`src/rtl/regfile_pkg.sv`:
```
// Shared sizing constants and types for the 8x8 general-purpose register file.
package regfile_pkg;

    localparam int DATA_WIDTH = 8;
    localparam int ADDR_WIDTH = 3;
    localparam int NUM_REGS   = 2 ** ADDR_WIDTH;

    typedef logic [ADDR_WIDTH-1:0] reg_addr_t;
    typedef logic [DATA_WIDTH-1:0] reg_data_t;

    typedef reg_data_t [NUM_REGS-1:0] reg_array_t;

endpackage

```
`src/rtl/regfile_read_port.sv`:
```
// Combinational NUM_REGS:1 read mux; one instance per ALU operand port.
module regfile_read_port
    import regfile_pkg::*;
(
    input  reg_array_t regs,
    input  reg_addr_t  sel,
    output reg_data_t  data
);

    // Select the addressed entry with zero-cycle latency; no write bypass.
    always_comb begin
        data = regs[sel];
    end

endmodule

```
`src/rtl/register_file.sv`:
```
// 8-entry x 8-bit register file: two combinational read ports, one
// synchronous write port. Entry 0 is an ordinary writable register.
module register_file
    import regfile_pkg::*;
(
    input  logic      clk,
    input  logic      reset,
    input  reg_addr_t read_reg1,
    input  reg_addr_t read_reg2,
    input  reg_addr_t write_reg,
    input  reg_data_t write_data,
    input  logic      write_enable,
    output reg_data_t read_data1,
    output reg_data_t read_data2
);

    reg_array_t regs;

    // Storage update: reset clears every entry and wins over a same-edge write.
    always_ff @(posedge clk) begin
        if (reset) begin
            regs <= '0;
        end else if (write_enable) begin
            regs[write_reg] <= write_data;
        end
    end

    regfile_read_port u_read_port1 (
        .regs (regs),
        .sel  (read_reg1),
        .data (read_data1)
    );

    regfile_read_port u_read_port2 (
        .regs (regs),
        .sel  (read_reg2),
        .data (read_data2)
    );

endmodule

```
`config.mk`:
```
export PLATFORM = ihp-sg13g2
export DESIGN_NAME = register_file
export DESIGN_NICKNAME = d
export VERILOG_FILES = /design/src/rtl/regfile_pkg.sv /design/src/rtl/regfile_read_port.sv /design/src/rtl/register_file.sv
export SDC_FILE = /design/constraint.sdc
export NUM_CORES = 1
export LEC_CHECK = 0
export BUFFER_PORTS_ARGS = -buffer_cell sg13g2_buf_4
export CAP_MARGIN = 5
export CORE_ASPECT_RATIO = 0.8
export CORE_MARGIN = 35
export CORE_UTILIZATION = 56
export CTS_BUF_LIST = sg13g2_buf_8
export DETAILED_ROUTE_END_ITERATION = 10
export HOLD_SLACK_MARGIN = 0.12
export PLACE_DENSITY = 0.84
export SLEW_MARGIN = 10
export SYNTH_ARGS = -nofsm -noshare
export SYNTH_HDL_FRONTEND = slang
export SYNTH_SLANG_ARGS = --single-unit
```
`constraint.sdc`:
```
create_clock -name clk -period 0.8 [get_ports clk]
set_input_delay 0.04 -clock clk [delete_from_list [all_inputs] [get_ports clk]]
set_output_delay 0.04 -clock clk [all_outputs]
set_load 0.1 [all_outputs]
```
==> results.ini, run 1 <==
[clocking]
clock-sinks=64
clock_path_buffers=2
clk_pin_slew_ps=30
tritoncts=built
clock_latency_ps=230
cts_root_buffer=buf_8
cts_buffers=17
cts.htree.levels=4

[timing]
grt_setup_unrepaired=true
finalCritPeriodShare=1.27
max-slew-margin-rel=0.920
maxSlewViolCount=0
setup_viol=17
fin_crit_ps=1010
hold_viol=0
finalSetupTns_ps=-2280
fmax_mhz=988
drv_fanout=1
fin_worst_skew_ps=0
tightestPinTransition_ps=201
fin_ws_ps=-212
whs_ps=196

[setup_path]
critPathLaunchType=flip-flop
cp_max_fo=3
cp.required_ps=760
worstPathArrival_ps=970
critical_path_class=reg2out
endpoint_kind=output port

[global_route]
grt_use_total=0.0741
overflow=0
grt_pass1_vias=3666
grt_pass1_wl_mm=28.6
grt_max_degree=17
antenna_found_initial=0

[outcome]
status=complete, but fails checks
violations=max-fanout violations, negative setup slack

[route]
vias=3834
vias_per_cell=7.40
first_pass_iters=5
drc_errors=0
post_drt_wl_per_cell_um=37.5
drt_iter0_drc=447
ant_nets=0
wl_mm=19.4

[floorplanning]
num_rows=26
die_area_sq_mm=0.0345
core_sq_mm=0.0127
initial_core_util=0.589
dieWidth_um=199
io_pins=36
tap_cells=0
fp.dieH_um=173

[finish]
reg.largest.list=regs: 64 flops
antennaDiodeCount=0
final_cell_mix=tiehi, a21oi_1, nand3_1, o21ai_1, buf_8
largest_register_ffs=64
regMostFlops=regs
drive_gt1_frac=0.307
utilization=0.738
syn_to_final_growth_pct=25.3
mostFrequentLayoutCell=tiehi
layout.nets=540
design_area_sq_mm=0.00936

[placed_design]
io_buffers=35
dp_slack_ps=-108
placed_area_sq_mm=0.00845
gp_congestion=0.485
dp_hpwl_mm=13.2

[logic_synthesis]
ys_seq_area_frac=0.420
syn_area_sq_mm=0.00747
synth_seq_cells=64
ys_types=22
synth_warnings=1
netlist_instances=373
syn_area_per_cell_sq_um=20.0

[pwr]
p_per_area_mw_per_mm2=854
ir_worst_vdd_mv=21.0
p_leak_nw=302

[flow_run]
drv_cap=0

[min_path]
worstHoldPathType=in2reg

==> layer usage <==
metal,global-route usage,wire (um),share of wire,vias to the layer above
Metal1,-,-,-,1700
Metal2,0.182,9150,0.47,1790
Metal3,0.113,8010,0.41,332
Metal4,0.00781,2160,0.11,12
Metal5,0,91,0.0047,-
==> repair_timing <==
| item | in CTS | in global routing |
|---|---|---|
| endpoints found under the setup margin | 16 | 17 |
| gates resized for setup | 57 | 9 |
| setup buffers | 3 | 6 |
| hold buffers | 10 | 0 |
| gates cloned | 0 | 0 |
| pin swaps | 0 | 1 |
| endpoints found under the hold margin | 64 | 0 |
==> stage by stage <==
step,power (mW),cells
after detailed placement,5.41,482
after floorplan,5.19,436
final,7.99,518
after global routing,8.15,518
after CTS,7.90,512
after global placement,5.39,482
==> cells by family (layout without fill, tap and decap cells) <==
group                  count (synthesis)  in the layout  share of synthesized area
multiplexers                          48             48                      0.202
flip-flops                            64             64                      0.420
other                                  1             64                   0.000971
buffers and inverters                 54            136                      0.128
AND/OR/NAND/NOR                       86             86                      0.103
AO/OA/AOI/OAI                        120            120                      0.146
==> worst max-delay path, stage by stage, from the launching register on <==
cell,delay (ps)
dfrbpq_2,190
buf_1,80
mux4_1,210
mux2_2,150
buf_8,110
==> final cells by class <==
type | instances | area [sq um]
tie cells | 64 | 464
clock buffers | 17 | 401
multi-input cells | 254 | 3390
flip-flops and latches | 64 | 3220
fillers | 475 | 3330
repair buffers | 119 | 1880
==> final timing paths <==
check	slack [ps]	from	cells after the start	end
worst max-delay path	-210	regs[60]$_SDFFE_PP0P_	4	read_data1[4]
worst min register to register	320	regs[61]$_SDFFE_PP0P_	2	regs[61]$_SDFFE_PP0P_
worst min-delay path	200	write_reg[2]	5	regs[2]$_SDFFE_PP0P_
worst max register to register	190	regs[34]$_SDFFE_PP0P_	3	regs[34]$_SDFFE_PP0P_
==> power by group <==
group          internal (mW)  switching (mW)
registers               4.44          0.0397
clock network           1.54           0.944
logic                  0.516           0.514
total                   6.49            1.50
==> cells in the mapped netlist, drive strengths merged <==
cell,count,share of area
dfrbpq,64,0.42
and4,1,0.0022
nand2,18,0.018
mux4,32,0.16
nand3,56,0.068
buf,54,0.13
nor2b,3,0.0046
nand4,1,0.0015
a21oi,64,0.078
nor2,1,0.0015
and2,2,0.0024
tiehi,1,0.00097
or2,1,0.0012
nand2b,3,0.0036
o21ai,56,0.068
mux2,16,0.039
(Power assumes the default switching activity.)
==> run 2, diff against run 1 <==
CAP_MARGIN = 20   (was 5)
CORE_UTILIZATION = 30   (was 56)
PLACE_DENSITY = 0.51   (was 0.84)
==> run 2 against run 1 <==
Net effect: the flow still finishes with violations (max-fanout violations, negative setup slack); clock skew did not move; total power shrank 0.52%; sequential power about the same; register-to-register slack improved by 80 ps; critical path type unchanged; largest cell class unchanged; largest power group unchanged.
==> results.ini, run 2 (synthesis results as in run 1) <==
[setup_path]
rr_endpoint=regs[47]$_SDFFE_PP0P_  ; was regs[34]$_SDFFE_PP0P_
critical_path_class=reg2out  ; unchanged
worstPathArrival_ps=900  ; was 970 ps
critPathLaunchType=flip-flop  ; unchanged
rr_worst_depth=3  ; unchanged
cp.required_ps=760  ; about the same
r2r-start=regs[47]$_SDFFE_PP0P_  ; was regs[34]$_SDFFE_PP0P_
endpoint_kind=output port  ; unchanged
r2r_slack_ps=270  ; was 190 ps
cp_max_fo=3  ; unchanged

[floorplanning]
dieWidth_um=246  ; was 199 um
core_sq_mm=0.0240  ; was 0.0127 sq mm
tap_cells=0  ; unchanged
initial_core_util=0.312  ; was 0.589
die_area_sq_mm=0.0520  ; was 0.0345 sq mm
io_pins=36  ; unchanged
num_rows=36  ; was 26
fp.dieH_um=211  ; was 173 um

[global_route]
overflow=0  ; unchanged
grt_use_total=0.0455  ; was 0.0741
grt_pass1_wl_mm=26.3  ; was 28.6 mm
grt_pass1_vias=3536  ; was 3666
grt_max_degree=17  ; unchanged
antenna_found_initial=0  ; unchanged

[timing]
fmax_mhz=1070  ; was 988 MHz
maxSlewViolCount=0  ; unchanged
tightestPinTransition_ps=180  ; was 201 ps
max-slew-margin-rel=0.928  ; was 0.920
hold_viol=0  ; unchanged
drv_fanout=1  ; unchanged
fin_crit_ps=939  ; was 1010 ps
fin_ws_ps=-139  ; was -212 ps
setup_viol=16  ; was 17
finalCritPeriodShare=1.17  ; was 1.27
grt_setup_unrepaired=true  ; unchanged
fin_worst_skew_ps=0  ; unchanged

[finish]
final_cell_mix=a21oi_1, tiehi, nand3_1, o21ai_1, buf_8  ; was tiehi, a21oi_1, nand3_1, o21ai_1, buf_8
regMostFlops=regs  ; unchanged
utilization=0.393  ; was 0.738
drive_gt1_frac=0.308  ; was 0.307
reg.largest.list=regs: 64 flops  ; unchanged
antennaDiodeCount=0  ; unchanged
design_area_sq_mm=0.00943  ; was 0.00936 sq mm
layout.nets=541  ; was 540
num-fill-cells=1487  ; was 475
largest_register_ffs=64  ; unchanged
syn_to_final_growth_pct=26.1  ; was 25.3%

[placed_design]
io_buffers=35  ; unchanged
dp_hpwl_mm=13.6  ; was 13.2 mm
placed_area_sq_mm=0.00849  ; was 0.00845 sq mm
gp_congestion=0.489  ; was 0.485

[clocking]
cts_buffers=17  ; unchanged
tritoncts=built  ; unchanged
clock_latency_ps=220  ; was 230 ps
clock-sinks=64  ; unchanged
clk_pin_slew_ps=30  ; about the same
clock_path_buffers=2  ; unchanged
cts.htree.levels=4  ; unchanged
cts_root_buffer=buf_8  ; unchanged

[pwr]
p_per_area_mw_per_mm2=843  ; was 854 mW/mm^2
p_leak_nw=977  ; was 302 nW
ir_worst_vdd_mv=14.1  ; was 21.0 mV

[min_path]
min_path_cells=4  ; was 5
hp-start=write_reg[1]  ; was write_reg[2]
worstHoldPathType=in2reg  ; unchanged
holdPathEnd=regs[34]$_SDFFE_PP0P_  ; was regs[2]$_SDFFE_PP0P_

[route]
wl_mm=17.9  ; was 19.4 mm
ant_nets=0  ; unchanged
vias=3289  ; was 3834
drt_iter0_drc=172  ; was 447
drc_errors=0  ; unchanged
first_pass_iters=4  ; was 5
post_drt_wl_per_cell_um=34.4  ; was 37.5 um
vias_per_cell=6.34  ; was 7.40

[outcome]
status=complete, but fails checks  ; unchanged
violations=max-fanout violations, negative setup slack  ; unchanged

[flow_run]
drv_cap=0  ; unchanged

run 2: critical path, cell delays in order (launching register included):
cell and delay, ps:
dfrbpq_2 190, mux4_1 200, mux2_1 160, buf_8 120
run 2: area by class of cell:
class / instances / area, sq um / area share
flip-flops and latches: 64 / 3220 / 0.341
tie cells: 64 / 464 / 0.0493
clock buffers: 17 / 401 / 0.0425
multi-input cells: 254 / 3390 / 0.360
repair buffers: 120 / 1950 / 0.207
run 2: metrics by stage:
stage	total power [mW]	setup slack [ps]	setup TNS, ps	std cells	hold slack (ps)
finish	7.95	-139	-1960	519	139
global route	8.19	-204	-2840	519	150
CTS	7.99	-168	-2330	518	131
detailed placement	5.43	-22.9	-219	486	200
global placement	5.43	-14.0	-48.5	486	196
floorplan	5.19	29.0	0	436	198
run 2: worst max path at each step:
stage | slack (ps) | cells past startpoint | to | from
4_1_cts | -170 | 3 | read_data2[1] | regs[25]$_SDFFE_PP0P_
6_report | -140 | 3 | read_data2[0] | regs[40]$_SDFFE_PP0P_
2_1_floorplan | 30 | 3 | read_data2[0] | read_reg2[1]
3_3_place_gp | -10 | 5 | read_data2[0] | read_reg2[2]
3_5_place_dp | -20 | 5 | regs[47]$_SDFFE_PP0P_ | write_reg[2]
5_1_grt | -200 | 3 | read_data2[3] | regs[59]$_SDFFE_PP0P_
run 2: layer usage:
layer   vias to the layer above  GRT usage  wire (um)
Metal1                     1692          -          -
Metal4                        0   0.000491        234
Metal2                     1547      0.101       9130
Metal5                        -          0          0
Metal3                       50     0.0821       8490
run 2: power breakdown:
part / switching [mW] / internal, mW
Clock: 0.916 / 1.54
Sequential: 0.0345 / 4.44
Combinational: 0.497 / 0.524
Total: 1.45 / 6.50
run 2: repair_timing:
| item | CTS | global route |
|---|---|---|
| endpoints found under the setup margin | 16 | 16 |
| setup buffers | 6 | 1 |
| resized for setup | 60 | 8 |
| endpoints found under the hold margin | 64 | 0 |
| hold buffers | 9 | 0 |
==> run 3, diff against run 2 <==
PLACE_DENSITY = 0.52   (was 0.51)
SYNTH_HIERARCHICAL = 1   (was not set)
==> run 3 against run 2 <==
Net effect: the run still ends with max-fanout violations, negative setup slack unresolved; via count is 27% lower; synthesized cell count is 24% lower; utilization is 0.27 points lower; wire length is 22% lower; count of clock-buffer cells in the layout stayed put; final cell count is 20% lower; critical path depth stayed put; clock power hardly changed; first-iteration DRC count is 66% lower; cell area is 6.6% lower; largest cell class unchanged.
==> results.ini, run 3 <==
[route]
drt_iter0_drc=58  ; was 172
vias=2388  ; was 3289
drc_errors=0  ; unchanged
first_pass_iters=4  ; unchanged
ant_nets=0  ; unchanged
vias_per_cell=5.77  ; was 6.34
wl_mm=14.0  ; was 17.9 mm
post_drt_wl_per_cell_um=33.7  ; was 34.4 um

[logic_synthesis]
synth_area_leaders=dfrbpq_1, mux2_1, mux4_1  ; was dfrbpq_1, mux4_1, a21oi_1
synth-main-ff-cell=dfrbpq_1  ; unchanged
netlist_instances=285  ; was 373
syn_area_sq_mm=0.00700  ; was 0.00747 sq mm
netlist_top_cells_count=mux2_1, nor2b_1, dfrbpq_1  ; was a21oi_1, dfrbpq_1, nand3_1, o21ai_1, mux4_1
synth.most_common_cell=mux2_1
synth_seq_cells=64  ; unchanged
syn_area_per_cell_sq_um=24.6  ; was 20.0 sq um
ys_seq_area_frac=0.448  ; was 0.420
yosysTopAreaCell=dfrbpq_1  ; unchanged
synth_warnings=5  ; was 1
ys_types=16  ; was 22
netlist.area_leader.share=0.448  ; was 0.420

[finish]
layout.cells.non_filler=414  ; was 519
antennaDiodeCount=0  ; unchanged
regMostFlops=regs  ; unchanged
syn_to_final_growth_pct=25.8  ; was 26.1%
largest_register_ffs=64  ; unchanged
final_cell_mix=mux2_1, nor2b_1, tiehi  ; was a21oi_1, tiehi, nand3_1, o21ai_1, buf_8
design_area_sq_mm=0.00881  ; was 0.00943 sq mm
layout.nets=436  ; was 541
utilization=0.391  ; was 0.393
seq_area_sq_mm=0.00319  ; was 0.00322 sq mm
multi_input_area_sq_mm=0.00347  ; was 0.00339 sq mm
drive_gt1_frac=0.278  ; was 0.308
num-fill-cells=1343  ; was 1487
reg.largest.list=regs: 64 flops  ; unchanged
mostFrequentLayoutCell=mux2_1

[setup_path]
cp.required_ps=760  ; about the same
worstPathBufferInverterCount=1  ; unchanged
slowest_delay_ps=200  ; about the same
cp_max_fo=3  ; unchanged
path_delay_family=multiplexers  ; unchanged
path_cells=mux4_1 > mux2_1 > buf_8  ; unchanged
critical_path_class=reg2out  ; unchanged
critPathLaunchType=flip-flop  ; unchanged
crit_slowest_cell=mux4_1  ; unchanged
endpoint_kind=output port  ; unchanged
worstPathArrival_ps=890  ; was 900 ps

[timing]
maxSlewViolCount=0  ; unchanged
fin_crit_ps=925  ; was 939 ps
fmax_mhz=1080  ; was 1070 MHz
fin_worst_skew_ps=0  ; unchanged
tightestPinTransition_ps=297  ; was 180 ps
fin_ws_ps=-125  ; was -139 ps
finalCritPeriodShare=1.16  ; was 1.17
setup_viol=16  ; unchanged
hold_viol=0  ; unchanged
max-slew-margin-rel=0.881  ; was 0.928
grt_setup_unrepaired=true  ; unchanged
drv_fanout=1  ; unchanged

[floorplanning]
dieWidth_um=241  ; was 246 um
fp.dieH_um=207  ; was 211 um
io_pins=36  ; unchanged
core_sq_mm=0.0225  ; was 0.0240 sq mm
die_area_sq_mm=0.0498  ; was 0.0520 sq mm
tap_cells=0  ; unchanged
initial_core_util=0.311  ; was 0.312
num_rows=35  ; was 36

[placed_design]
dp_slack_ps=-29.4  ; was -22.9 ps
placed_area_sq_mm=0.00819  ; was 0.00849 sq mm
gp_congestion=0.500  ; was 0.489
place_inst=395  ; was 486
io_buffers=35  ; unchanged
dp_hpwl_mm=10.4  ; was 13.6 mm

[clocking]
clock_latency_ps=220  ; about the same
cts_root_buffer=buf_8  ; unchanged
clk_pin_slew_ps=30  ; about the same
tritoncts=built  ; unchanged
cts_buffers=17  ; unchanged
cts.htree.levels=4  ; unchanged
clock-sinks=64  ; unchanged
clock_path_buffers=2  ; unchanged

[pwr]
p_leak_nw=931  ; was 977 nW
p_per_area_mw_per_mm2=880  ; was 843 mW/mm^2
ir_worst_vdd_mv=15.7  ; was 14.1 mV

[global_route]
grt_use_total=0.0386  ; was 0.0455
overflow=0  ; unchanged
grt_pass1_vias=2756  ; was 3536
grt_max_degree=17  ; unchanged
grt_pass1_wl_mm=20.7  ; was 26.3 mm
antenna_found_initial=0  ; unchanged

[outcome]
status=complete, but fails checks  ; unchanged
violations=max-fanout violations, negative setup slack  ; unchanged

[flow_run]
drv_cap=0  ; unchanged

[min_path]
worstHoldPathType=in2reg  ; unchanged

## run 3: power breakdown
| part | total [mW] | switching [mW] | internal (mW) |
|---|---|---|---|
| combinational | 0.834 | 0.357 | 0.477 |
| clock | 2.45 | 0.907 | 1.54 |
| sequential | 4.46 | 0.0299 | 4.43 |
## run 3: what timing repair did
item | 4_1_cts | 5_1_grt
setup buffers | 2 | 0
gates cloned | 0 | 0
gates resized for setup | 38 | 10
setup endpoints to repair | 16 | 16
hold buffers | 0 | 0
## run 3: cells by family after synthesis
family / after synthesis / synth area share
buf+inv: 23 / 0.0552
mux: 112 / 0.382
flops: 64 / 0.448
simple gates: 85 / 0.114
other cells: 1 / 0.00104
## run 3: final timing paths
check                             start               endpoint  slack, ps  depth (start not counted)
setup reg to reg  regs[61]$_SDFFE_PP0P_  regs[61]$_SDFFE_PP0P_        220                          3
hold / removal            write_data[5]  regs[61]$_SDFFE_PP0P_        140                          3
hold reg to reg   regs[58]$_SDFFE_PP0P_  regs[58]$_SDFFE_PP0P_        400                          2
setup / recovery  regs[62]$_SDFFE_PP0P_          read_data1[6]       -130                          3
## run 3: area by class of cell
cell class                      count  share of cell area
Multi-Input combinational cell    197               0.394
Tie cell                           64              0.0528
Sequential cell                    64               0.362
Timing Repair Buffer               72               0.145
Clock buffer                       17              0.0455
## run 3: worst min-delay path, delay by kind of cell
| family | cells | cell delay (ps) |
|---|---|---|
| multiplexers | 1 | 120 |
| buffers and inverters | 1 | 60 |
| AND/OR/NAND/NOR | 1 | 120 |
## run 3: through the flow
step	TNS [ps]	power, mW	hold WS (ps)
3_3_place_gp	-31.9	5.30	373
4_1_cts	-2080	7.81	135
2_1_floorplan	0	5.07	280
5_1_grt	-2570	7.98	132
6_report	-1710	7.75	144
3_5_place_dp	-55.5	5.30	379
## run 3: per-layer routing
metal	track usage	part of all wire	wire length, um	up-vias
Metal1	-	-	-	1318
Metal2	0.0792	0.48	6650	1061
Metal3	0.0754	0.52	7240	9
Metal4	0	0.0047	65	0
Metal5	0	0	0	-
